### src/rtl/ck_rst_gen.sv
// Reset synchroniser/stretcher plus programmable tick and divided enable; rst_n_out rises
// SYNC_STAGES+RST_CYCLES edges after rst_n release, tick is registered (1 cycle after wrap edge), no backpressure.
module ck_rst_gen #(
  parameter int DIV_W       = 16,
  parameter int DIV_DEFAULT = 10,
  parameter int RST_CYCLES  = 2,
  parameter int SYNC_STAGES = 2,
  parameter int TCNT_W      = 8
) (
  input  logic              clk,
  input  logic              rst_n,
  input  logic              sw_rst,
  input  logic              div_we,
  input  logic [DIV_W-1:0]  div_val,
  input  logic              tick_en,
  output logic              rst_n_out,
  output logic              tick,
  output logic              ck_div,
  output logic [TCNT_W-1:0] tick_count
);

  localparam int HC_W = (RST_CYCLES > 1) ? $clog2(RST_CYCLES) : 1;
  localparam logic [HC_W-1:0]  HOLD_LAST   = HC_W'(RST_CYCLES - 1);
  localparam logic [DIV_W-1:0] DIV_RST_VAL = DIV_W'(DIV_DEFAULT);

  typedef enum logic {
    ST_HOLD,
    ST_RUN
  } state_t;

  state_t              r_state;
  state_t              w_state_nxt;
  logic [SYNC_STAGES-1:0] r_sync;
  logic                w_sync_out;
  logic [HC_W-1:0]     r_hold_cnt;
  logic [HC_W-1:0]     w_hold_cnt_nxt;
  logic                r_rst_n_out;
  logic                w_rst_n_out_nxt;

  logic [DIV_W-1:0]    r_div_reg;
  logic [DIV_W-1:0]    r_cnt;
  logic                r_tick;
  logic                r_ck_div;
  logic [TCNT_W-1:0]   r_tick_count;
  logic [DIV_W-1:0]    w_div_m1;
  logic [DIV_W-1:0]    w_div_wr;
  logic                w_wrap;
  logic                w_div_clr;

  // Release path only: a 1 walks through the chain after rst_n rises.
  always_ff @(posedge clk or negedge rst_n) begin
    if (!rst_n) begin
      r_sync <= '0;
    end else begin
      r_sync <= {r_sync[SYNC_STAGES-2:0], 1'b1};
    end
  end

  assign w_sync_out = r_sync[SYNC_STAGES-1];

  always_ff @(posedge clk or negedge rst_n) begin
    if (!rst_n) begin
      r_state     <= ST_HOLD;
      r_hold_cnt  <= '0;
      r_rst_n_out <= 1'b0;
    end else begin
      r_state     <= w_state_nxt;
      r_hold_cnt  <= w_hold_cnt_nxt;
      r_rst_n_out <= w_rst_n_out_nxt;
    end
  end

  always_comb begin
    w_state_nxt     = r_state;
    w_hold_cnt_nxt  = r_hold_cnt;
    w_rst_n_out_nxt = r_rst_n_out;
    case (r_state)
      ST_HOLD: begin
        w_rst_n_out_nxt = 1'b0;
        if (sw_rst) begin
          w_hold_cnt_nxt = '0;
        end else if (w_sync_out) begin
          if (r_hold_cnt == HOLD_LAST) begin
            w_state_nxt     = ST_RUN;
            w_hold_cnt_nxt  = '0;
            w_rst_n_out_nxt = 1'b1;
          end else begin
            w_hold_cnt_nxt = r_hold_cnt + HC_W'(1);
          end
        end
      end
      ST_RUN: begin
        if (sw_rst) begin
          w_state_nxt     = ST_HOLD;
          w_hold_cnt_nxt  = '0;
          w_rst_n_out_nxt = 1'b0;
        end
      end
      default: begin
        w_state_nxt     = ST_HOLD;
        w_hold_cnt_nxt  = '0;
        w_rst_n_out_nxt = 1'b0;
      end
    endcase
  end

  assign w_div_m1  = r_div_reg - DIV_W'(1);
  assign w_wrap    = (r_cnt == w_div_m1);
  assign w_div_wr  = (div_val == '0) ? DIV_W'(1) : div_val;
  assign w_div_clr = (r_state == ST_HOLD) || sw_rst;

  // sw_rst outranks a divider write, so the register is only loaded without it.
  always_ff @(posedge clk or negedge rst_n) begin
    if (!rst_n) begin
      r_div_reg    <= DIV_RST_VAL;
      r_cnt        <= '0;
      r_tick       <= 1'b0;
      r_ck_div     <= 1'b0;
      r_tick_count <= '0;
    end else begin
      if (div_we && !sw_rst) begin
        r_div_reg <= w_div_wr;
      end
      if (w_div_clr) begin
        r_cnt        <= '0;
        r_tick       <= 1'b0;
        r_ck_div     <= 1'b0;
        r_tick_count <= '0;
      end else if (div_we) begin
        r_cnt  <= '0;
        r_tick <= 1'b0;
      end else if (tick_en) begin
        if (w_wrap) begin
          r_cnt        <= '0;
          r_tick       <= 1'b1;
          r_ck_div     <= ~r_ck_div;
          r_tick_count <= r_tick_count + TCNT_W'(1);
        end else begin
          r_cnt  <= r_cnt + DIV_W'(1);
          r_tick <= 1'b0;
        end
      end else begin
        r_tick <= 1'b0;
      end
    end
  end

  assign rst_n_out  = r_rst_n_out;
  assign tick       = r_tick;
  assign ck_div     = r_ck_div;
  assign tick_count = r_tick_count;

endmodule
### config.mk
export PLATFORM = ihp-sg13g2
export DESIGN_NAME = ck_rst_gen
export DESIGN_NICKNAME = d
export VERILOG_FILES = /design/src/rtl/ck_rst_gen.sv
export SDC_FILE = /design/constraint.sdc
export NUM_CORES = 1
export LEC_CHECK = 0
export BUFFER_PORTS_ARGS = -buffer_cell sg13g2_buf_2
export CAP_MARGIN = 10
export CORE_ASPECT_RATIO = 0.5
export CORE_UTILIZATION = 54
export CTS_BUF_LIST = sg13g2_buf_4 sg13g2_buf_8
export DETAILED_ROUTE_END_ITERATION = 8
export PLACE_DENSITY = 0.76
export SYNTH_ARGS = -nofsm -noshare
export SYNTH_HDL_FRONTEND = slang
export SYNTH_SLANG_ARGS = --single-unit
### constraint.sdc
create_clock -name clk -period 1.67 [get_ports clk]
set_clock_uncertainty 0.15 [all_clocks]
set_input_delay 0.0835 -clock clk [delete_from_list [all_inputs] [get_ports clk]]
set_output_delay 0.0835 -clock clk [all_outputs]
set_load 0.01 [all_outputs]
### Word-level counts from Yosys, hierarchy flattened

Cells that the tools add are included.

| storage, ports and cells | value |
|---|---|
| logic and storage cells | 56 |
| input port bits | 21 |
| flip-flop bits (word level) | 47 |

| cells by class | value |
|---|---|
| equal/unequal tests | 4 |
| bitwise logic cells | 2 |
| reductions and logical operators | 9 |
| add/subtract/negate cells | 4 |
| multiplexer cells | 28 |

Operator list:

| operator | count |
|---|---|
| $mux W16 | 5 |
| $mux W8 | 4 |
| $add A16 B1 Y16 const B | 1 |
| $eq A16 B16 Y1 | 1 |
| $logic_not A16 Y1 | 1 |
| $mux W1 | 16 |
| $sub A16 B1 Y16 const B | 1 |
| $add A8 B1 Y8 const B | 1 |
| $pmux W1 S2 | 3 |
| $reduce_bool A2 Y1 | 2 |
| $ne A3 B3 Y1 const B | 1 |
| $reduce_and A3 Y1 | 1 |
| $reduce_bool A3 Y1 | 1 |
| $ne A2 B1 Y1 const B | 1 |
| $ne A2 B2 Y1 const B | 1 |
| $not A1 Y1 | 2 |
| $reduce_and A2 Y1 | 1 |
| $add A1 B1 Y1 const B | 1 |
| $logic_and A1 B1 Y1 | 1 |
| $logic_not A1 Y1 | 1 |
| $logic_or A1 B1 Y1 | 1 |

### Logic depth before layout (Yosys ltp)

Gate-level depths: netlist (run 1).

| logic depth | value |
|---|---|
| depth in word-level cells | 6 |
| gate-level depth with buffers | 9 |
| depth with buffers taken out | 7 |

### Worst setup path before layout (run 1)

No wires, ideal clock.

| timing path | value |
|---|---|
| kind | flip-flop to flip-flop |
| start point | register r_div_reg[5] |
| end point | register r_tick_count[6] (netlist: tick_count[6]) |
| stages on the path, launching flop included | 10 |
| data required time | 1.398 ns |
| setup slack | 0.061 ns |
| data arrival time | 1.337 ns |
| path buffers | 2 |
| cell sequence | dfrbpq_1 -> nor4_2 -> nand4_1 -> or3_1 -> a22oi_1 -> nand3b_1 -> buf_4 -> buf_8 -> nor3_2 -> mux2_1 |

| on the way | value |
|---|---|
| word-level cells in the longest chain between the ends | 4 |

Ends and longest elaborated chain:

| what | line | source |
|---|---|---|
| from (decl) | 40 | `logic [DIV_W-1:0] r_div_reg;` |
| from (signal assigned) | 122 | `r_div_reg <= w_div_wr;` |
| $sub A16 B1 Y16 | 107 | `assign w_div_m1 = r_div_reg - DIV_W'(1);` |
| $eq A16 B16 Y1 | 108 | `assign w_wrap = (r_cnt == w_div_m1);` |
| $reduce_bool A2 Y1 (no source line) | - |  |
| $reduce_and A3 Y1 (no source line) | - |  |
| to (signal assigned) | 137 | `r_tick_count <= r_tick_count + TCNT_W'(1);` |
| to (decl) | 44 | `logic [TCNT_W-1:0] r_tick_count;` |

Every way passes these cells.
A chain may end at the register's enable or synchronous reset.

### Worst setup path in the final report (run 1)

| timing path | value |
|---|---|
| start point | register r_div_reg[3] |
| end point | register r_tick_count[0] (netlist: tick_count[0]) |

Same word-level chain as after synthesis.

==> impl_metrics.toml, run 1 <==
[outcome]
outcome = "finished, violations left"
violations = "setup timing"

[placed_design]
gp_congestion = 0.510
place_hpwl_um = 6690
portBuffers = 31
placed_cells = 341
placed_area_um2 = 5470

[critical_path]
cp_cell_sequence = "nor2b_2 -> nand3b_1 -> buf_4 -> mux2_1 -> a22oi_1 -> nand2b_2 -> buf_8 -> nor4_2 -> mux2_1"
cp_data_arrival_time_ps = 1680
cp_slowest_stage_delay_ps = 200
crit_type = "register to register"
end_kind = "register"
path_common_cell = "mux2_1"
worst_ep_required_time_ps = 1630
cp_max_fo = 8
critPathLaunchType = "register"
slowest_stage = "dfrbpq_2"

[timing]
period_minus_slack_ps = 1720
post-route-period-util = 1.03
tightest_slew_ps = 348
hold_viol_final = 0
setup_violations = 11
fmax_mhz = 583
slew_violations = 0
setup_ws_ps = -45.2
grt_setup_unrepaired = "true"
relSlewSlack = 0.861
drv_fanout = 0

[route]
drc_errors = 0
firstDrtPassIters = 4
ant_nets = 0
routedWlPerCell_um = 23.1
drt-total-wl_um = 9020
vias = 2346
vias_per_cell = 6.02
drtIter0Drc = 121

[cells_and_area]
final_cell_area_um2 = 6200
final_cell_count_no_fill = 390
area_growth_syn_to_layout_pct = 24.3
most-common-layout-cells = "48 x buf_1, 46 x dfrbpq_1, 35 x buf_2"
nFillCells = 387
layout_commonest_cell = "buf_1"
drive_gt1_frac = 0.203
antennaDiodeCount = 0
nNetsFinal = 412

[synth]
synth-seq-cells = 47
synthCells = 281
yosysUniqueCellTypes = 31
synth-seq-area-share = 0.462
syn_avg_cell_area_um2 = 17.8
synth_nets = 302
yosysWarnings = 1
synthFlopType = "dfrbpq_1"
synth_area_um2 = 4990

[die]
num_tap_cells = 0
row_count = 17
fp.dieH_um = 103
ioPinCount = 32
start_util = 0.573
die_w_um = 171
coreArea_um2 = 8700
dieArea_um2 = 17600

[clocking]
clk_latency_ps = 230
cts_tree = "built"
clock_sinks = 47
clock_path_buffers = 2
cts-htree-levels = 3
numCtsBuffers = 9
cts_root_buf = "buf_4"
clk_pin_slew_ps = 50

[hold_path]
min_path_type = "register to register"

[grt]
grt-ovfl-total = 0
antenna_found_initial = 0
grt_usage = 0.0716
grt_pass1_wl_um = 14500
grt_pass1_vias = 2355
grt_max_degree = 9

[power]
p_leak_nw = 198
ir_drop_mv = 3.97
pwr_density_cell_nw_per_um2 = 381

[flow_run]
cap_viol_max_count = 0
==> worst max-delay path, delay by kind of cell (launching register included) <==
family	cells	cell delay, ps
simple gates	4	600
flops	1	200
buf+inv	2	210
compound gates	1	100
mux	2	340
==> kinds of logic after synthesis <==
kind of cell | after synthesis | synth area share
buf+inv | 16 | 0.0342
compound gates | 26 | 0.0495
other cells | 1 | 0.00146
mux | 27 | 0.0986
xor+xnor | 26 | 0.0757
simple gates | 138 | 0.279
flops | 47 | 0.462
==> area by class of cell <==
type | instances | area, um2 | share of cell area
clock buffer | 9 | 131 | 0.0211
clock inverter | 1 | 5.44 | 0.000878
inverter | 4 | 21.8 | 0.00351
multi-input combinational | 217 | 2570 | 0.415
sequential | 47 | 2300 | 0.372
tie | 1 | 7.26 | 0.00117
timing repair buffer | 111 | 1160 | 0.187
==> per-layer routing <==
metal	global-route usage	wire length [um]	vias to the layer above
Metal1	-	-	1242
Metal5	0	0	-
Metal4	0.00207	361	0
Metal3	0.117	4080	77
Metal2	0.173	4570	1027
==> where the power goes <==
part	internal, mW	switching [mW]
combinational	0.167	0.139
clock	0.200	0.239
sequential	1.58	0.0319
==> through the flow <==
step	total power, mW	hold slack [ps]	worst slack, ps	TNS, ps	utilization
detailed placement	1.88	36.6	-50.1	-297	0.629
CTS	2.35	12.2	-34.3	-198	0.696
global placement	1.87	35.1	-6.06	-13.6	0.629
finish	2.36	48.4	-45.2	-212	0.713
floorplan	1.80	-13.8	61.4	0	-
global route	2.45	47.6	-152	-2580	0.713
==> path summary, 6_finish.rpt <==
path	startpoint	slack, ps	to	cells past startpoint
max	r_div_reg[3]$_DFFE_PN1P_	-50	tick_count[0]$_DFFE_PN0P_	9
min	r_sync[0]$_DFF_PN0_	50	r_sync[1]$_DFF_PN0_	0
max reg2reg	r_div_reg[3]$_DFFE_PN1P_	-50	tick_count[0]$_DFFE_PN0P_	9
min reg2reg	r_sync[0]$_DFF_PN0_	50	r_sync[1]$_DFF_PN0_	0
max in group asynchronous	rst_n	590	r_div_reg[15]$_DFFE_PN0P_	4
min in group asynchronous	rst_n	290	r_cnt[6]$_DFFE_PN0P_	2
==> synthesized netlist by cell type, types with 3 or more instances <==
master    instances  area, um2
nand2_1          15        109
buf_1             6       43.5
a21oi_1          10       90.7
xor2_1           17        247
buf_4             4       58.1
nor3_1           20        181
nor4_2            5        109
nand2b_1          7       63.5
and2_1           13        118
inv_1             4       21.8
nor2b_2           3       38.1
xnor2_1           9        131
nor2b_1          11       99.8
and4_1            5       72.6
nor4_1            5       54.4
nand3b_1          4       50.8
mux2_1           26        472
nor3_2            6       98.0
o21ai_1          12        109
nand3_1          11       99.8
nor2_1           20        145
dfrbpq_1         47       2300
nand4_1           8       87.1
==> timing repair <==
action	in CTS	in global routing
resized for setup	5	10
hold endpoints to repair	23	0
setup buffers	12	12
pin swaps	13	24
endpoints found under the setup margin	12	26
cloned	0	0
hold buffers	19	0
Note: power is estimated with default switching activity, not from simulation.
==> run 2, diff against run 1 <==
- PLACE_DENSITY: 0.76 -> 0.8
==> run 2 against run 1 <==
Compared with the run above:
- the flow still finishes with violations (setup timing)
- hold slack got worse by 2.4 ps
- cell count fell by 1.5%
- global-route usage barely moved
- critical path depth fell by 1
- critical path type unchanged
- largest cell class unchanged
- highest routed layer is now Metal5
==> impl_metrics.toml, run 2 (synthesis gave the netlist of run 1 again) <==
[clocking]
numCtsBuffers = 9
cts_root_buf = "buf_4"
cts-htree-levels = 3
clock_path_buffers = 2
cts_tree = "built"
clk_latency_ps = 230
clk_pin_slew_ps = 50
clock_sinks = 47

[grt]
grt_usage = 0.0715
antenna_found_initial = 0
top_usage_layer = "Metal2"
grt_max_degree = 9
grt_util_metal2 = 0.172
grt_pass1_vias = 2375
grt_pass1_wl_um = 14600
grt-ovfl-total = 0
grt_util_metal4 = 0
grtUsagemetal3 = 0.119

[route]
drt-total-wl_um = 8970
firstDrtPassIters = 4
drtIter0Drc = 131
drc_errors = 0
vias = 2337
routedWlPerCell_um = 23.4
ant_nets = 0
vias_per_cell = 6.09

[critical_path]
cp_max_fo = 8
rr_endpoint = "tick_count[3]$_DFFE_PN0P_"
worstSetupStartpoint = "r_div_reg[7]$_DFFE_PN0P_"
r2r_setup_slack_ps = -50
cp_data_arrival_time_ps = 1690
crit_end = "tick_count[3]$_DFFE_PN0P_"
worst_ep_required_time_ps = 1640
critPathLaunchType = "register"
end_kind = "register"
crit_type = "register to register"
rr_startpoint = "r_div_reg[7]$_DFFE_PN0P_"
reg2reg_depth = 8

[timing]
setup_violations = 10
grt_setup_unrepaired = "true"
setup_ws_ps = -53.3
tightest_slew_ps = 439
period_minus_slack_ps = 1720
post-route-period-util = 1.03
fin_tns_setup_ps = -303
hold_viol_final = 0
drv_fanout = 0
slew_violations = 0
fmax_mhz = 580
relSlewSlack = 0.825

[hold_path]
min_path_type = "register to register"

[flow_run]
cap_viol_max_count = 0

[cells_and_area]
antennaDiodeCount = 0
most-common-layout-cells = "48 x buf_1, 45 x dfrbpq_1, 37 x buf_2"
area_growth_syn_to_layout_pct = 20.6
layout_commonest_cell = "buf_1"
drive_gt1_frac = 0.180
nNetsFinal = 406

[die]
start_util = 0.573
row_count = 17
fp.dieH_um = 103
ioPinCount = 32
die_w_um = 171
coreArea_um2 = 8700
dieArea_um2 = 17600
num_tap_cells = 0

[outcome]
violations = "setup timing"
outcome = "finished, violations left"

[power]
ir_drop_mv = 5.57
p_leak_nw = 205
pwr_density_cell_nw_per_um2 = 389
power_mw = 2.34

[placed_design]
gp_congestion = 0.549
place_hpwl_um = 6910
portBuffers = 31
run 2: changes by cell type in the layout (fill, tap and decap cells not counted):
| cell | delta |
|---|---|
| dfrbpq_2 | +1 |
| nor3_1 | +6 |
| dlygate4sd3_1 | -1 |
| dfrbpq_1 | -1 |
| buf_2 | +2 |
| nor3_2 | -6 |
| buf_4 | -2 |
| buf_8 | -5 |
run 2: final cells by class:
type / instances / area (um2)
flip-flops and latches: 47 / 2310
inverters: 4 / 21.8
fillers: 394 / 2680
repair buffers: 105 / 1020
clock inverters: 1 / 5.44
multi-input cells: 217 / 2530
tie cells: 1 / 7.26
clock buffers: 9 / 131
run 2: power by group:
group | internal [mW] | total [mW] | switching (mW)
sequential | 1.58 | 1.62 | 0.0326
combinational | 0.160 | 0.293 | 0.132
clock | 0.200 | 0.432 | 0.233
run 2: routing by layer:
layer / up-vias / wire, um
Metal1: 1236 / -
Metal3: 69 / 4040
Metal2: 1030 / 4650
Metal5: - / 16
Metal4: 2 / 265
run 2: what timing repair did:
action | CTS | global route
setup buffers | 9 | 6
resized for setup | 2 | 8
hold buffers | 18 | 0
hold endpoints to repair | 22 | 0
pin swaps | 7 | 11
endpoints found under the setup margin | 17 | 26
run 2: through the flow:
stage               setup slack (ps)  cells  cell area [um2]  hold slack (ps)   util
floorplan                       61.4    281             4990            -13.8      -
global placement                12.1    342             5440             36.0  0.625
detailed placement             -47.5    342             5440             38.5  0.625
CTS                            -9.71    379             5940             41.6  0.683
global route                    -137    384             6010             35.3  0.691
finish                         -53.3    384             6010             46.0  0.691
run 2: worst max-delay path: stages (launching register included):
cell,delay (ps)
dfrbpq_2,200
nor4_2,180
nand3_1,170
nor3_1,160
mux2_1,160
nand2b_2,140
buf_1,110
nor4_2,140
mux2_1,190
run 2: worst min-delay path by stage:
stage,start,endpoint,slack [ps],cells past startpoint
floorplan,sw_rst,rst_n_out$_DFFE_PN0P_,-10,1
global placement,r_sync[0]$_DFF_PN0_,r_sync[1]$_DFF_PN0_,40,0
detailed placement,r_sync[0]$_DFF_PN0_,r_sync[1]$_DFF_PN0_,40,0
CTS,tick_en,tick_count[1]$_DFFE_PN0P_,40,4
global route,tick_en,tick_count[2]$_DFFE_PN0P_,40,4
finish,r_sync[0]$_DFF_PN0_,r_sync[1]$_DFF_PN0_,50,0
==> run 3, diff against run 2 <==
- CORE_UTILIZATION: 54 -> 53
- CTS_BUF_LIST: sg13g2_buf_4 sg13g2_buf_8 -> sg13g2_buf_4 sg13g2_buf_8 sg13g2_buf_16
- PLACE_DENSITY: 0.8 -> 0.79
- SLEW_MARGIN: unset -> 10
==> run 3 against run 2 <==
Compared with the run above:
- the flow still finishes with violations (setup timing)
- via count is 2.1% lower
- clock power hardly changed
- die area is 1.4% higher
- sequential power hardly changed
- first-iteration DRC count is 11% higher
- core utilization is 0.22 points higher
- sequential share of layout area is 0.55 points lower
- routed wire length is 0.43% lower
- setup slack worse by 20 ps
- maximum frequency is 1.2% lower
- critical path depth is 2 higher
==> impl_metrics.toml, run 3 (synthesis gave the netlist of run 1 again) <==
[outcome]
outcome = "finished, violations left"
violations = "setup timing"

[clocking]
cts_tree = "built"
clock_sinks = 47
clk_pin_slew_ps = 40
cts_root_buf = "buf_4"
clk_latency_ps = 230
clock_path_buffers = 2
cts-htree-levels = 3
numCtsBuffers = 9

[power]
comb_power_share = 0.125
p_switching_mw = 0.396
clkPwrFrac = 0.184
pwr_density_cell_nw_per_um2 = 384
p_seq_frac = 0.691
ir_drop_mv = 3.17
p_int_mw = 1.94
power.share.switching = 0.169
p_leak_nw = 211

[cells_and_area]
antennaDiodeCount = 0
drive_gt1_frac = 0.184
most-common-layout-cells = "46 x dfrbpq_1, 44 x buf_1, 37 x buf_2"
nNetsFinal = 407
final_cell_count_no_fill = 385
layout_commonest_cell = "dfrbpq_1"
area_growth_syn_to_layout_pct = 22.3
final_cell_area_um2 = 6100

[timing]
slew_violations = 0
fin_tns_setup_ps = -741
post-route-period-util = 1.04
setup_ws_ps = -73.5
tightest_slew_ps = 306
period_minus_slack_ps = 1740
setup_violations = 24
drv_fanout = 0
hold_viol_final = 0
grt_setup_unrepaired = "true"
relSlewSlack = 0.878
fmax_mhz = 574

[route]
drc_errors = 0
vias_per_cell = 5.95
wl_metal2_um = 4590
drtIter0Drc = 145
routedWlPerCell_um = 23.2
drt-total-wl_um = 8930
ant_nets = 0
vias = 2289
wl_metal4_um = 283
metal3_length_um = 4060
firstDrtPassIters = 4

[die]
num_tap_cells = 0
fp.dieH_um = 104
die_w_um = 172
ioPinCount = 32
row_count = 17
coreArea_um2 = 8790
start_util = 0.567
dieArea_um2 = 17800

[critical_path]
cp_data_arrival_time_ps = 1710
worst_ep_required_time_ps = 1640
r2r_setup_slack_ps = -70
slowest_stage = "dfrbpq_1"
cp_cell_sequence = "nor4_2 -> buf_1 -> xor2_1 -> or3_1 -> a22oi_1 -> nand3b_1 -> buf_8 -> buf_8 -> nor3_2 -> mux2_1"
reg2reg_depth = 10
rr_startpoint = "r_div_reg[8]$_DFFE_PN0P_"
rr_endpoint = "tick_count[4]$_DFFE_PN0P_"
crit_cells = 10
cp_slowest_stage_delay_ps = 220
end_kind = "register"
cp_top_family = "simple AND/OR/NAND/NOR gates"
worstSetupStartpoint = "r_div_reg[8]$_DFFE_PN0P_"
crit_end = "tick_count[4]$_DFFE_PN0P_"
path_common_cell = "buf_8"
critPathBufInv = 3
critPathLaunchType = "register"
crit_type = "register to register"
cp_max_fo = 7

[placed_design]
placed_cells = 344
gp_congestion = 0.525
portBuffers = 31
place_hpwl_um = 6700
placed_area_um2 = 5460

[grt]
antenna_found_initial = 0
grt_pass1_wl_um = 14600
grt-ovfl-total = 0
grt_pass1_vias = 2417
grt_usage = 0.0710
grt_max_degree = 9

[hold_path]
min_path_type = "register to register"
worstHoldPathCells = 0

[flow_run]
cap_viol_max_count = 0
-- run 3: what timing repair did --
| item | CTS | global route |
|---|---|---|
| pin swaps | 11 | 18 |
| resized for setup | 1 | 16 |
| endpoints found under the hold margin | 23 | 0 |
| setup buffers | 10 | 6 |
| cloned | 0 | 0 |
| hold buffers | 19 | 0 |
| endpoints found under the setup margin | 9 | 26 |
-- run 3: per-stage QoR --
stage | setup WS [ps] | hold WS [ps] | power (mW) | utilization
4_1_cts | -14.3 | 34.7 | 2.35 | 0.682
3_3_place_gp | 20.8 | 35.3 | 1.87 | 0.621
5_1_grt | -167 | 46.9 | 2.44 | 0.694
3_5_place_dp | -18.0 | 34.2 | 1.89 | 0.621
6_report | -73.5 | 45.9 | 2.34 | 0.694
2_1_floorplan | 61.4 | -13.8 | 1.80 | -
-- run 3: power by group through the flow --
| stage | Combinational (mW) | Sequential, mW | Clock, mW |
|---|---|---|---|
| floorplan | 0.161 | 1.64 | 0 |
| CTS | 0.285 | 1.62 | 0.445 |
| global placement | 0.242 | 1.63 | 0 |
| detailed placement | 0.250 | 1.64 | 0 |
| global route | 0.323 | 1.62 | 0.490 |
| finish | 0.293 | 1.62 | 0.431 |
-- run 3: final cells by class --
type	instances	area [um2]
tie	1	7.26
clock inverter	1	5.44
fill	391	2690
timing repair buffer	106	1110
inverter	4	21.8
multi-input combinational	217	2520
clock buffer	9	131
sequential	47	2300
-- run 3: how the worst min path moves through the flow --
stage | endpoint | slack, ps | from
finish | r_sync[1]$_DFF_PN0_ | 50 | r_sync[0]$_DFF_PN0_
global route | tick_count[1]$_DFFE_PN0P_ | 50 | tick_en
CTS | tick_count[1]$_DFFE_PN0P_ | 30 | tick_en
detailed placement | r_sync[1]$_DFF_PN0_ | 30 | r_sync[0]$_DFF_PN0_
global placement | r_sync[1]$_DFF_PN0_ | 40 | r_sync[0]$_DFF_PN0_
floorplan | rst_n_out$_DFFE_PN0P_ | -10 | sw_rst
-- run 3: worst reg2reg max path: cells and delay by family (launching register included) --
kind | cells | stage delay (ps)
AOI/OAI and AO/OA | 1 | 110
buffers and inverters | 3 | 330
xor gates and xnor gates | 1 | 70
and+or+nand+nor | 4 | 590
DFF | 1 | 220
muxes | 1 | 170
-- run 3: metal layers --
| metal | GRT usage | part of all wire | vias to the layer above |
|---|---|---|---|
| Metal5 | 0 | 0 | - |
| Metal1 | - | - | 1237 |
| Metal2 | 0.174 | 0.51 | 1005 |
| Metal4 | 0.000509 | 0.032 | 0 |
| Metal3 | 0.116 | 0.45 | 47 |
